**config.mk**
```make
export PLATFORM = asap7
export DESIGN_NAME = pk_encode_flat
export DESIGN_NICKNAME = d
export VERILOG_FILES = /design/src/rtl/pk_encode_if.sv /design/src/rtl/pk_encode.sv /design/src/flat_wrapper.sv
export SDC_FILE = /design/constraint.sdc
export NUM_CORES = 1
export LEC_CHECK = 0
export BUFFER_PORTS_ARGS = -buffer_cell BUFx2_ASAP7_75t_R
export CAP_MARGIN = 20
export CORE_MARGIN = 1.2
export CORE_UTILIZATION = 64
export CORNER = WC
export CTS_BUF_LIST = BUFx4_ASAP7_75t_R BUFx8_ASAP7_75t_R
export CTS_CLUSTER_SIZE = 40
export DETAILED_ROUTE_END_ITERATION = 7
export HOLD_SLACK_MARGIN = 12.0
export PLACE_DENSITY = 0.87
export SLEW_MARGIN = 20
export SYNTH_ARGS = -nofsm -noshare
export SYNTH_HDL_FRONTEND = slang
export SYNTH_SLANG_ARGS = --single-unit
```
**constraint.sdc**
```tcl
# times in ps, capacitances in fF
create_clock -name clk -period 1716 [get_ports clk]
set_clock_uncertainty 15 [all_clocks]
set_input_delay 343.2 -clock clk [delete_from_list [all_inputs] [get_ports clk]]
set_output_delay 343.2 -clock clk [all_outputs]
set_load 10 [all_outputs]
```
**src/rtl/pk_encode_if.sv**
```systemverilog
// Handshake bundle for the ML-DSA public-key encoder: control, rho seed,
// t1 coefficient input stream and packed pk byte output stream.
interface pk_encode_if #(
  parameter int COEFF_W = 10
);
  logic               start;
  logic [255:0]       rho;
  logic               coeff_valid;
  logic [COEFF_W-1:0] coeff;
  logic               coeff_ready;
  logic               pk_valid;
  logic [7:0]         pk_byte;
  logic               pk_last;
  logic               pk_ready;
  logic               busy;
  logic               done;

  modport master (
    output start, rho, coeff_valid, coeff, pk_ready,
    input  coeff_ready, pk_valid, pk_byte, pk_last, busy, done
  );

  modport slave (
    input  start, rho, coeff_valid, coeff, pk_ready,
    output coeff_ready, pk_valid, pk_byte, pk_last, busy, done
  );
endinterface

```
**src/rtl/pk_encode.sv**
```systemverilog
// ML-DSA public-key encoder: emits rho followed by the LSB-first
// SimpleBitPack of all t1 coefficients as a backpressured byte stream.
module pk_encode #(
  parameter int K       = 8,
  parameter int N       = 256,
  parameter int COEFF_W = 10
) (
  input  logic        clk,
  input  logic        rst_n,
  pk_encode_if.slave  bus
);

  localparam int TOTAL = K * N;
  localparam int CC_W  = $clog2(TOTAL + 1);
  localparam int ACC_W = COEFF_W + 7;
  localparam int BC_W  = $clog2(ACC_W + 1);
  localparam logic [CC_W-1:0] TOTAL_COEFFS = CC_W'(TOTAL);

  typedef enum logic [1:0] {S_IDLE, S_RHO, S_T1, S_DONE} state_t;

  state_t            state, state_next;
  logic [255:0]      rho_q;
  logic [4:0]        byte_idx;
  logic [ACC_W-1:0]  acc;
  logic [BC_W-1:0]   cnt;
  logic [CC_W-1:0]   coeff_cnt;

  logic              pk_valid, pk_last, coeff_ready, busy, done;
  logic [7:0]        pk_byte;
  logic              byte_fire, coeff_fire;

  assign byte_fire  = pk_valid && bus.pk_ready;
  assign coeff_fire = coeff_ready && bus.coeff_valid;

  always_comb begin
    state_next  = state;
    pk_valid    = 1'b0;
    pk_byte     = 8'h00;
    pk_last     = 1'b0;
    coeff_ready = 1'b0;
    busy        = 1'b1;
    done        = 1'b0;
    case (state)
      S_IDLE: begin
        busy = 1'b0;
        if (bus.start) state_next = S_RHO;
      end
      S_RHO: begin
        pk_valid = 1'b1;
        pk_byte  = rho_q[{byte_idx, 3'b000} +: 8];
        if (bus.pk_ready && byte_idx == 5'd31) state_next = S_T1;
      end
      S_T1: begin
        // Accept only while fewer than 8 bits are buffered, so accept and emit never collide
        coeff_ready = (cnt < BC_W'(8)) && (coeff_cnt < TOTAL_COEFFS);
        pk_valid    = (cnt >= BC_W'(8));
        pk_byte     = acc[7:0];
        pk_last     = pk_valid && (coeff_cnt == TOTAL_COEFFS) && (cnt == BC_W'(8));
        if (pk_last && bus.pk_ready) state_next = S_DONE;
      end
      S_DONE: begin
        done       = 1'b1;
        state_next = S_IDLE;
      end
      default: state_next = S_IDLE;
    endcase
  end

  always_ff @(posedge clk or negedge rst_n) begin
    if (!rst_n) state <= S_IDLE;
    else        state <= state_next;
  end

  always_ff @(posedge clk or negedge rst_n) begin
    if (!rst_n) begin
      rho_q     <= '0;
      byte_idx  <= '0;
      acc       <= '0;
      cnt       <= '0;
      coeff_cnt <= '0;
    end else begin
      case (state)
        S_IDLE: begin
          if (bus.start) begin
            rho_q     <= bus.rho;
            byte_idx  <= '0;
            acc       <= '0;
            cnt       <= '0;
            coeff_cnt <= '0;
          end
        end
        S_RHO: begin
          if (byte_fire) byte_idx <= byte_idx + 5'd1;
        end
        S_T1: begin
          if (coeff_fire) begin
            acc       <= acc | (ACC_W'(bus.coeff) << cnt);
            cnt       <= cnt + BC_W'(COEFF_W);
            coeff_cnt <= coeff_cnt + CC_W'(1);
          end else if (byte_fire) begin
            acc <= acc >> 8;
            cnt <= cnt - BC_W'(8);
          end
        end
        default: ;
      endcase
    end
  end

  assign bus.pk_valid    = pk_valid;
  assign bus.pk_byte     = pk_byte;
  assign bus.pk_last     = pk_last;
  assign bus.coeff_ready = coeff_ready;
  assign bus.busy        = busy;
  assign bus.done        = done;

endmodule

```
**src/flat_wrapper.sv**
```systemverilog
// flat-port wrapper written by rule: the top's interface ports become plain ports
module pk_encode_flat 
#(
  parameter int K       = 8,
  parameter int N       = 256,
  parameter int COEFF_W = 10
)
  (clk, rst_n, bus_start, bus_rho, bus_coeff_valid, bus_coeff, bus_pk_ready, bus_coeff_ready, bus_pk_valid, bus_pk_byte, bus_pk_last, bus_busy, bus_done);
  pk_encode_if #(.COEFF_W(COEFF_W)) bus_i ();
  input  logic clk;
  input  logic rst_n;
  input wire logic [$bits(bus_i.start)-1:0] bus_start;
  input wire logic [$bits(bus_i.rho)-1:0] bus_rho;
  input wire logic [$bits(bus_i.coeff_valid)-1:0] bus_coeff_valid;
  input wire logic [$bits(bus_i.coeff)-1:0] bus_coeff;
  input wire logic [$bits(bus_i.pk_ready)-1:0] bus_pk_ready;
  output wire logic [$bits(bus_i.coeff_ready)-1:0] bus_coeff_ready;
  output wire logic [$bits(bus_i.pk_valid)-1:0] bus_pk_valid;
  output wire logic [$bits(bus_i.pk_byte)-1:0] bus_pk_byte;
  output wire logic [$bits(bus_i.pk_last)-1:0] bus_pk_last;
  output wire logic [$bits(bus_i.busy)-1:0] bus_busy;
  output wire logic [$bits(bus_i.done)-1:0] bus_done;
  assign bus_i.start = bus_start;
  assign bus_i.rho = bus_rho;
  assign bus_i.coeff_valid = bus_coeff_valid;
  assign bus_i.coeff = bus_coeff;
  assign bus_i.pk_ready = bus_pk_ready;
  assign bus_coeff_ready = bus_i.coeff_ready;
  assign bus_pk_valid = bus_i.pk_valid;
  assign bus_pk_byte = bus_i.pk_byte;
  assign bus_pk_last = bus_i.pk_last;
  assign bus_busy = bus_i.busy;
  assign bus_done = bus_i.done;
  pk_encode #(.K(K), .N(N), .COEFF_W(COEFF_W)) u_core (.clk(clk), .rst_n(rst_n), .bus(bus_i));
endmodule
```
# Yosys cells after proc, flatten, opt, wreduce, memory -nomap -nowiden
# Index checks and enable logic that the tools add are counted.
[word_totals]
ff_bits = 297
input_bits = 271
out_inout_bits = 13
word_cells = 66
[classes]
n_reduce_logical = 15
mux = 23
eq_ne = 12
add_sub_neg = 4
bitwise = 1
n_lt_le_gt_ge = 3
shift = 2
[op_table]
columns = ["operator", "count"]
rows = [
  ["indexed part select 256 x 9 -> 8 bit", 1],
  ["2-to-1 mux 17 bit", 3],
  ["one-hot mux 17 bit (2 select lines)", 1],
  ["2-to-1 mux 12 bit", 2],
  ["one-hot mux 12 bit (2 select lines)", 1],
  ["2-to-1 mux 5 bit", 4],
  ["one-hot mux 5 bit (2 select lines)", 2],
  ["OR 17 bit", 1],
  ["left shift 10 x 5 -> 17 bit", 1],
  ["one-hot mux 8 bit (2 select lines)", 1],
  ["adder 12 x 1 -> 12 bit, second input constant", 1],
  ["equality test 12 bit, second input constant", 1],
  ["< comparator 12 bit, second input constant", 1],
  ["AND reduction 3 bit", 4],
  ["!= test 2 x 1 -> 1 bit, second input constant", 4],
  ["one-hot mux 2 bit (4 select lines)", 1],
  ["logical AND 1 bit", 7],
  ["2-to-1 mux 2 bit", 3],
  ["adder 5 x 1 -> 5 bit, second input constant", 1],
  ["adder 5 x 4 -> 5 bit, second input constant", 1],
  ["equality test 5 x 4 -> 1 bit, second input constant", 1],
  ["equality test 5 bit, second input constant", 1],
  [">= comparator 5 x 4 -> 1 bit, second input constant", 1],
  ["< comparator 5 x 4 -> 1 bit, second input constant", 1],
  ["other kinds (10)", 15],
]

# Longest topological paths before layout
# Gate-level depths: netlist of the first run.
[logic_depth]
ltp_word = 6
depth_mapped = 9

# Worst setup path before layout of the first run
# No wires, ideal clock.
[synth_path]
path_kind = "reg2out"
from = "reg u_core.byte_idx[0]"
to = "out bus_pk_byte[2]"
arrival_time_ps = 475.9
stages_incl_launch_ff = 9
setup_slack_ps = 881.9
cell_sequence = "DFFASRHQNx1 BUFx12f BUFx4f BUFx2 OA211x2 OR4x1 AO21x1 AO32x1 BUFx2"
[synth_between]
elab_chain_len = 2
[synth_lines]
columns = ["element", "line_no", "rtl"]
rows = [
  ["start, declared", "pk_encode.sv:23", "logic [4:0] byte_idx;"],
  ["start signal, assigned", "pk_encode.sv:93", "if (byte_fire) byte_idx <= byte_idx + 5'd1;"],
  ["indexed part select 256 x 9 -> 8 bit", "pk_encode.sv:50", "pk_byte = rho_q[{byte_idx, 3'b000} +: 8];"],
  ["one-hot mux 8 bit (2 select lines)", "pk_encode.sv:43", "case (state)"],
  ["end, declared", "flat_wrapper.sv:19", "output wire logic [$bits(bus_i.pk_byte)-1:0] bus_pk_byte;"],
]
# Every way passes these cells.

# Worst setup path after layout of the first run
[layout_path]
from = "reg u_core.byte_idx[0]"
to = "out bus_pk_byte[4]"
# Same word-level chain as after synthesis.

==> metrics.txt, run 1 <==
M3 Use GR 0.2770; Synth area leaders DFFASRHQNx1 (49%), AO21x1 (13%), NOR2x1 (6.9%); DRT antenna net count 0; Routed WL 5485 um; PD cells 3123 nW/um^2; number of distinct library cells after synthesis 34; DP Area 255.7 um^2; ys async rst share 1.000; TritonCTS Buffers 37; Hold Buf Count CTS 0; ratio of cells with drive above 1 in the final layout 0.3120; Worst EP required 1358 ps; CTS Sinks 296; Synth top cells by count AO21x1 (349), DFFASRHQNx1 (296), NOR2x1 (180); crit path time final 1181 ps; M2 wire length 1670 um; Top FF cell, synth DFFASRHQNx1; dpl hpwl 3968 um; RR Endpoint u_core.rho_q[219]; # diodes 0; average wire per standard cell 2.410 um; Ys Warns 1; Final nets 2386; R2R Setup Slk 1022 ps; Max Buffers Root-to-Sink 3; Leak Pwr 2.571 uW; Hold Startpoint u_core.acc[15]; Filler Cell Count 1727; multi-input gate area in the final layout 98.63 um^2; M3 routed WL 2614 um; Final GP Congestion 0.5938; CTS tree built; Layout Area Growth over Synthesis 18.00%; core area 350.1 um^2; clock tree root driver cell BUFx4; Worst setup EP type primary output; Setup Crit Path Kind register to primary output; via count 17170; Worst EP arrival 822 ps; Synth area leader DFFASRHQNx1; Port Buffer Count 283; # rows 69; I/O Pins 284; Hold EP u_core.acc[15]; Top Usage Layer GRT M2; Reg clk slew, reported paths 23 ps; Avg Inst Size Synth 0.1418 um^2; Worst Hold Depth 1; Worst R2R Start u_core.state[0]; fmax 847.0 MHz; DRT iter0 DRCs 648; Tot Pwr 836.6 uW; top cell type's share of synthesized area 0.4943; number of global-route vias before repair 15310; Register Area 112.2 um^2; M4 Track Usage GR 0.04676; grt ovf 0; DR pass1 iterations 4; flops & latches, synth 296; GR Layer Usage M2 0.3322; post-synthesis cell count 1601; DRC 0; unrepaired setup endpoints after global routing false; Hold WS 72.16 ps; Final Hold Fails 0; Clk Latency, worst-skew pair 145 ps; post-cts sizing count 0; GRT Total Usage 0.1423; final setup violation count 0; Starting Density 0.6485; Period Utilization, post-route 0.6880; die extent in x 21.23 um; Die Ht 21.23 um; setup TNS 0 ps; total die area 450.9 um^2; H-tree depth 2; Slew HR 0.1497; Slew Limit Fails 0; worst-path fanout max 84; area of the mapped netlist 227.0 um^2; outcome complete, no violations; DR vias/cell 7.542; M4 WL post-DR 923 um; Post-CTS Setup Inserts 0; most common cell in the synthesized netlist AO21x1; Hold Crit Class register to register; first-pass GRT wire length 8258 um; crit path launch u_core.byte_idx[0]; Post-Layout Inst Area 267.9 um^2; Setup crit start kind register; Seq/Total Area, Yosys 0.4943; Peak VDD IR 1.721 mV; largest net degree at the start of global routing 104; Worst Reg-to-Reg Cells 7; worst slew pin tran 272.1 ps; Max Cap Violations 0
==> cell type report <==
| class | instances | share of cell area |
|---|---|---|
| Inverter | 125 | 0.02068 |
| Clock buffer | 59 | 0.03363 |
| Tap cell | 138 | 0.01502 |
| Timing Repair Buffer | 309 | 0.09459 |
| Tie cell | 296 | 0.04833 |
| Sequential cell | 296 | 0.4189 |
| Clock inverter | 3 | 0.0007075 |
| Multi-Input combinational cell | 1050 | 0.3682 |
==> per-layer routing <==
| metal | up-vias | part of all wire |
|---|---|---|
| M7 | - | 0 |
| M6 | 0 | 0 |
| M5 | 4 | 0.050 |
| M4 | 236 | 0.17 |
| M3 | 1734 | 0.48 |
| M2 | 9102 | 0.30 |
| M1 | 6089 | - |
==> state kept, by name, summed over array words and instances, names as in the netlist <==
register / count
u_core.rho_q: 256
u_core.acc: 17
u_core.coeff_cnt: 12
u_core.byte_idx: 5
u_core.cnt: 4
u_core.state: 2
==> power breakdown <==
group | switching (uW) | total (uW) | internal (uW) | leakage [uW]
combinational | 188 | 380 | 191 | 1.71
sequential | 55.4 | 323 | 267 | 0.693
clock | 55.2 | 133 | 77.7 | 0.167
==> worst max-delay path, stage by stage (launching register included) <==
cell         delay, ps
DFFASRHQNx1        153
BUFx5              127
NAND2x1             28
OA211x2             67
AO21x1              45
OR4x1               64
OA21x2              34
AO32x1              51
BUFx2               57
==> layout by cell type (no fill, tap or decap), types with 4 or more instances in the layout <==
| cell type | count |
|---|---|
| BUFx3 | 6 |
| DFFASRHQNx1 | 296 |
| AND5x1 | 4 |
| INVx2 | 4 |
| BUFx4 | 18 |
| AOI21x1 | 11 |
| OA21x2 | 25 |
| NAND2x1 | 107 |
| NOR2x1 | 180 |
| OR3x1 | 24 |
| TIEHIx1 | 296 |
| OA211x2 | 94 |
| BUFx16f | 5 |
| AO21x1 | 349 |
| OR2x2 | 5 |
| AOI22x1 | 5 |
| OAI21x1 | 11 |
| BUFx5 | 6 |
| AOI211x1 | 5 |
| XOR2x2 | 6 |
| INVx1 | 122 |
| BUFx2 | 284 |
| AO222x2 | 5 |
| AND3x1 | 15 |
| OR4x1 | 21 |
| AND4x1 | 5 |
| AND2x2 | 152 |
| AO32x1 | 15 |
| BUFx8 | 42 |
==> worst max-delay path by stage <==
stage | endpoint | slack (ps) | depth (start not counted)
2_1_floorplan | bus_pk_byte[2] | 882 | 8
3_3_place_gp | bus_pk_byte[4] | 725 | 8
3_5_place_dp | bus_pk_byte[5] | 718 | 8
4_1_cts | bus_pk_byte[1] | 560 | 8
5_1_grt | bus_pk_byte[5] | 520 | 8
6_report | bus_pk_byte[4] | 535 | 8
==> logic make-up (layout without fill, tap and decap cells) <==
family	after synthesis	count (layout)	share of synthesized area
xor gates and xnor gates	7	7	0.004945
DFF	296	296	0.4943
and+or+nand+nor	520	520	0.2037
other	1	296	0.0001927
buffers and inverters	254	496	0.07116
AOI/OAI and AO/OA	523	523	0.2257
==> through the flow <==
| stage | std cells | setup WS, ps | utilization |
|---|---|---|---|
| 5_1_grt | 2276 | 520.0 | 0.7652 |
| 6_report | 2276 | 535.3 | 0.7652 |
| 4_1_cts | 2265 | 560.2 | 0.7565 |
| 2_1_floorplan | 1896 | 881.9 | - |
| 3_3_place_gp | 2203 | 725.3 | 0.7303 |
| 3_5_place_dp | 2203 | 718.2 | 0.7303 |
(Power assumes the default switching activity.)
==> inputs of run 2 (changes only) <==
--- a/config.mk
+++ b/config.mk
@@ -8,13 +8,13 @@
 export BUFFER_PORTS_ARGS = -buffer_cell BUFx2_ASAP7_75t_R
 export CAP_MARGIN = 20
 export CORE_MARGIN = 1.2
-export CORE_UTILIZATION = 64
+export CORE_UTILIZATION = 59
 export CORNER = WC
 export CTS_BUF_LIST = BUFx4_ASAP7_75t_R BUFx8_ASAP7_75t_R
 export CTS_CLUSTER_SIZE = 40
 export DETAILED_ROUTE_END_ITERATION = 7
 export HOLD_SLACK_MARGIN = 12.0
-export PLACE_DENSITY = 0.87
+export PLACE_DENSITY = 0.81
 export SLEW_MARGIN = 20
 export SYNTH_ARGS = -nofsm -noshare
 export SYNTH_HDL_FRONTEND = slang
==> constraint.sdc (replaced) <==
# times in ps, capacitances in fF
create_clock -name clk -period 1180 [get_ports clk]
set_clock_uncertainty 15 [all_clocks]
set_input_delay 236 -clock clk [delete_from_list [all_inputs] [get_ports clk]]
set_output_delay 236 -clock clk [all_outputs]
set_load 10 [all_outputs]
==> run 2 against run 1 <==
Die area rose by 7.5%. Critical path depth is the same. Non-clock buffer count is 4 higher. Largest power group unchanged. Register-to-register slack lost 500 ps. Final cell count is 0.75% higher. Combinational power grew 46%. Clock power grew 56%. Count of clock-buffer cells in the layout is 7 higher. Global-route usage is 0.48 points lower. Worst hold slack worse by 2.8 ps. Routed wire length increased by 2.6%. Power increased by 47%.
==> metrics.txt, run 2 (synthesized netlist as in run 1, its figures left out) <==
outcome complete, no violations; TritonCTS Buffers 38; first-pass GRT wire length 8503 um; grt ovf 0; # placed instances 2216; # diodes 0; Hold Buf Count CTS 0; Layout Area Growth over Synthesis 18.42%; DRC 0; core area 380.0 um^2; Regs by FF count u_core.rho_q x256, u_core.acc x17, u_core.coeff_cnt x12; Final Instance Count excl. Fillers 2293; I/O Pins 284; fmax 956.6 MHz; GRT Total Usage 0.1376; Tot Pwr 1230 uW; Worst EP arrival 794 ps; Highest Signal Layer M5; Period Utilization, post-route 0.8859; Worst setup EP type primary output; unrepaired setup endpoints after global routing false; Filler Cell Count 1957; Slew Limit Fails 0; H-tree depth 2; Setup crit start kind register; max reg flops 256; dpl hpwl 4106 um; Routed WL 5630 um; M4 WL post-DR 852 um; Post-Layout Inst Area 268.8 um^2; Setup Crit Path Kind register to primary output; die extent in x 22.02 um; Reg clk slew, reported paths 23 ps; Final GP Congestion 0.6181; Hold Crit Class register to register; Max Buffers Root-to-Sink 3; Final nets 2391; Starting Density 0.5974; commonest non-fill, non-tap cell in the layout AO21x1; Worst EP required 929 ps; DR vias/cell 7.423; Max Cap Violations 0; Top reg by flops u_core.rho_q; Slew HR 0.2011; Port Buffer Count 283; total die area 484.7 um^2; DRT iter0 DRCs 646; Peak VDD IR 2.088 mV; DR pass1 iterations 4; M2 wire length 1864 um; Leak Pwr 2.561 uW; DRT antenna net count 0; Post-CTS Setup Inserts 0; M3 routed WL 2632 um; crit path time final 1045 ps; worst-path fanout max 71; Final Hold Fails 0; via count 17020; final setup violation count 0; # rows 72; ratio of cells with drive above 1 in the final layout 0.3155; DP Area 256.5 um^2; average wire per standard cell 2.455 um; highest-count cells in the layout ignoring fill and taps AO21x1 (349), DFFASRHQNx1 (296), TIEHIx1 (296); setup TNS 0 ps; post-cts sizing count 0; Die Ht 22.02 um; Clk Latency, worst-skew pair 143 ps; worst slew pin tran 255.7 ps; largest net degree at the start of global routing 100; PD cells 4577 nW/um^2; number of global-route vias before repair 15540; CTS tree built; CTS Sinks 296; clock tree root driver cell BUFx4
## run 2: cell types whose count changed in the layout (fill, tap and decap cells not counted), sizes merged
cell	change
BUF	+11
## run 2: final timing paths
| path | from | endpoint | slack, ps | cells after the start |
|---|---|---|---|---|
| max | u_core.byte_idx[0] | bus_pk_byte[5] | 135 | 8 |
| min | u_core.acc[11] | u_core.acc[11] | 69 | 1 |
| max reg2reg | u_core.state[0] | u_core.rho_q[216] | 522 | 5 |
| min reg2reg | u_core.acc[11] | u_core.acc[11] | 69 | 1 |
| max in group asynchronous | rst_n | u_core.rho_q[61] | 801 | 4 |
| min in group asynchronous | rst_n | u_core.rho_q[132] | 101 | 1 |
## run 2: report_power, final
| part | switching (uW) | total [uW] | internal [uW] |
|---|---|---|---|
| logic | 275 | 554 | 277 |
| registers | 79.8 | 469 | 389 |
| clock network | 82.2 | 208 | 125 |
| total | 437 | 1230 | 791 |
## run 2: worst max-delay path: stages, from the launching register on
cell and delay (ps):
DFFASRHQNx1 139, BUFx5 125, NAND2x1 28, OA211x2 66, AO21x1 41, OR4x1 60
OA21x2 32, AO32x1 57, BUFx2 60
## run 2: stage by stage
step	utilization	setup WS (ps)	hold slack, ps
after floorplan	-	453.1	65.20
after global placement	0.6740	322.0	67.28
after detailed placement	0.6749	314.8	69.13
after CTS	0.7017	155.3	69.14
after global routing	0.7075	125.3	71.39
final	0.7075	134.7	69.32
## run 2: area by class of cell
| cell class | count | area (um^2) | share of cell area |
|---|---|---|---|
| tie | 296 | 12.95 | 0.04816 |
| clock inverter | 3 | 0.1750 | 0.0006508 |
| clock buffer | 66 | 10.02 | 0.03726 |
| multi-input combinational | 1050 | 98.63 | 0.3669 |
| tap | 144 | 4.199 | 0.01562 |
| timing repair buffer | 313 | 25.12 | 0.09344 |
| inverter | 125 | 5.540 | 0.02061 |
| sequential | 296 | 112.2 | 0.4174 |
## run 2: metal layers
metal  vias up  global-route usage
M6           0                   0
M3        1553              0.2656
M4         249             0.04033
M1        6105                   -
M2        9115              0.3306
M7           -                   0
M5           0             0.04367
==> inputs of run 3 (changes only) <==
--- a/config.mk
+++ b/config.mk
@@ -5,7 +5,7 @@
 export SDC_FILE = /design/constraint.sdc
 export NUM_CORES = 1
 export LEC_CHECK = 0
-export BUFFER_PORTS_ARGS = -buffer_cell BUFx2_ASAP7_75t_R
+export BUFFER_PORTS_ARGS = -buffer_cell BUFx4_ASAP7_75t_R
 export CAP_MARGIN = 20
 export CORE_MARGIN = 1.2
 export CORE_UTILIZATION = 59
==> run 3 against run 2 <==
Worst hold slack lost 1.0 ps. Maximum frequency fell by 1.2%. Clock power shrank 5%. Critical endpoint is now bus_pk_byte[0]. Largest cell class unchanged.
==> metrics.txt, run 3 (synthesized netlist as in run 1, its figures left out) <==
RR Endpoint u_core.rho_q[232]; H-tree depth 2; Routed WL 5547 um; GR Layer Usage M2 0.3198; Slew HR 0.1572; Setup Crit Path Kind register to primary output; Worst EP arrival 807 ps; core area 380.0 um^2; via count 16900; post-cts sizing count 0; clock tree root driver cell BUFx4; R2R Setup Slk 531 ps; max reg flops 256; unrepaired setup endpoints after global routing false; worst slew pin tran 269.7 ps; CTS tree built; # placed instances 2215; total die area 484.7 um^2; first-pass GRT wire length 8311 um; commonest non-fill, non-tap cell in the layout AO21x1; Port Buffer Count 283; largest net degree at the start of global routing 100; Regs by FF count u_core.rho_q x256, u_core.acc x17, u_core.coeff_cnt x12; I/O Pins 284; Final Instance Count excl. Fillers 2281; # rows 72; die extent in x 22.02 um; worst-path fanout max 66; Max Buffers Root-to-Sink 3; Worst setup EP type primary output; Slew Limit Fails 0; outcome complete, no violations; Max Cap Violations 0; Leak Pwr 2.704 uW; M3 Use GR 0.2644; grt ovf 0; Hold Startpoint u_core.acc[14]; TritonCTS Buffers 38; M4 WL post-DR 799 um; crit path time final 1058 ps; average wire per standard cell 2.432 um; Top reg by flops u_core.rho_q; DRT iter0 DRCs 513; Peak VDD IR 2.297 mV; Hold EP u_core.acc[14]; final setup violation count 0; Worst EP required 929 ps; Hold Crit Class register to register; Period Utilization, post-route 0.8970; DR pass1 iterations 4; pre-CTS setup slack 287.8 ps; Clk Latency, worst-skew pair 144 ps; Top Usage Layer GRT M2; Final Worst Setup Slack 121.5 ps; ratio of cells with drive above 1 in the final layout 0.3117; Final Hold Fails 0; setup TNS 0 ps; Post-CTS Setup Inserts 0; M4 Track Usage GR 0.03993; Filler Cell Count 2002; Finished Core Util 0.7230; DRT antenna net count 0; M3 routed WL 2630 um; # diodes 0; Reg clk slew, reported paths 22 ps; Hold Buf Count CTS 0; CTS Sinks 296; Setup crit start kind register; Starting Density 0.5974; Final nets 2384; Worst R2R Start u_core.state[0]; GRT Total Usage 0.1348; highest-count cells in the layout ignoring fill and taps AO21x1 (349), BUFx4 (296), DFFASRHQNx1 (296), TIEHIx1 (296), NOR2x1 (180); dpl hpwl 4082 um; PD cells 4467 nW/um^2; fmax 944.8 MHz; DRC 0; Die Ht 22.02 um; M2 wire length 1857 um; Layout Area Growth over Synthesis 21.03%; Worst Reg-to-Reg Cells 4; Final GP Congestion 0.6162; number of global-route vias before repair 15270; DR vias/cell 7.409; Worst Hold Depth 1
-- run 3: changes by cell type in the layout (fill, tap and decap cells not counted), sizes merged --
cell and delta:
INV +4, BUF -16
-- run 3: layout make-up --
cell class | count | area, um^2 | share of cell area
Sequential cell | 296 | 112.2 | 0.4084
Multi-Input combinational cell | 1050 | 98.63 | 0.3590
Timing Repair Buffer | 306 | 31.78 | 0.1157
Tie cell | 296 | 12.95 | 0.04712
Clock buffer | 57 | 8.952 | 0.03258
Inverter | 125 | 5.540 | 0.02016
Tap cell | 144 | 4.199 | 0.01528
Clock inverter | 7 | 0.4957 | 0.001804
-- run 3: report_power, final --
group | switching, uW | internal, uW | total [uW]
combinational | 272 | 288 | 562
clock | 83.0 | 114 | 197
sequential | 79.1 | 389 | 469
-- run 3: worst max-delay path by stage --
stage,cells past startpoint,end,from,slack (ps)
final,8,bus_pk_byte[0],u_core.byte_idx[0],122
after global routing,8,bus_pk_byte[0],u_core.byte_idx[0],92
after CTS,8,bus_pk_byte[0],u_core.byte_idx[0],127
after detailed placement,8,bus_pk_byte[0],u_core.byte_idx[0],288
after global placement,7,bus_pk_byte[0],u_core.byte_idx[1],286
after floorplan,8,bus_pk_byte[2],u_core.byte_idx[0],453
-- run 3: metal layers --
metal | vias to the layer above | share of wire
M2 | 9117 | 0.33
M6 | 0 | 0
M5 | 2 | 0.047
M3 | 1445 | 0.47
M4 | 250 | 0.14
M7 | - | 0
M1 | 6086 | -
-- run 3: through the flow --
step / hold WS (ps) / total power [uW] / instance area, um^2
6_report: 68.31 / 1227 / 274.8
5_1_grt: 69.01 / 1264 / 274.8
3_3_place_gp: 67.93 / 1018 / 264.5
2_1_floorplan: 65.20 / 942.1 / 239.9
3_5_place_dp: 69.84 / 1026 / 264.7
4_1_cts: 69.33 / 1222 / 274.1
-- run 3: critical path, cell delays in order, from the launching register on --
cell	delay (ps)
DFFASRHQNx1	146
BUFx6f	94
BUFx2	116
NAND2x1	25
OA211x2	59
OR4x1	57
OA21x2	31
AO32x1	48
BUFx4	56
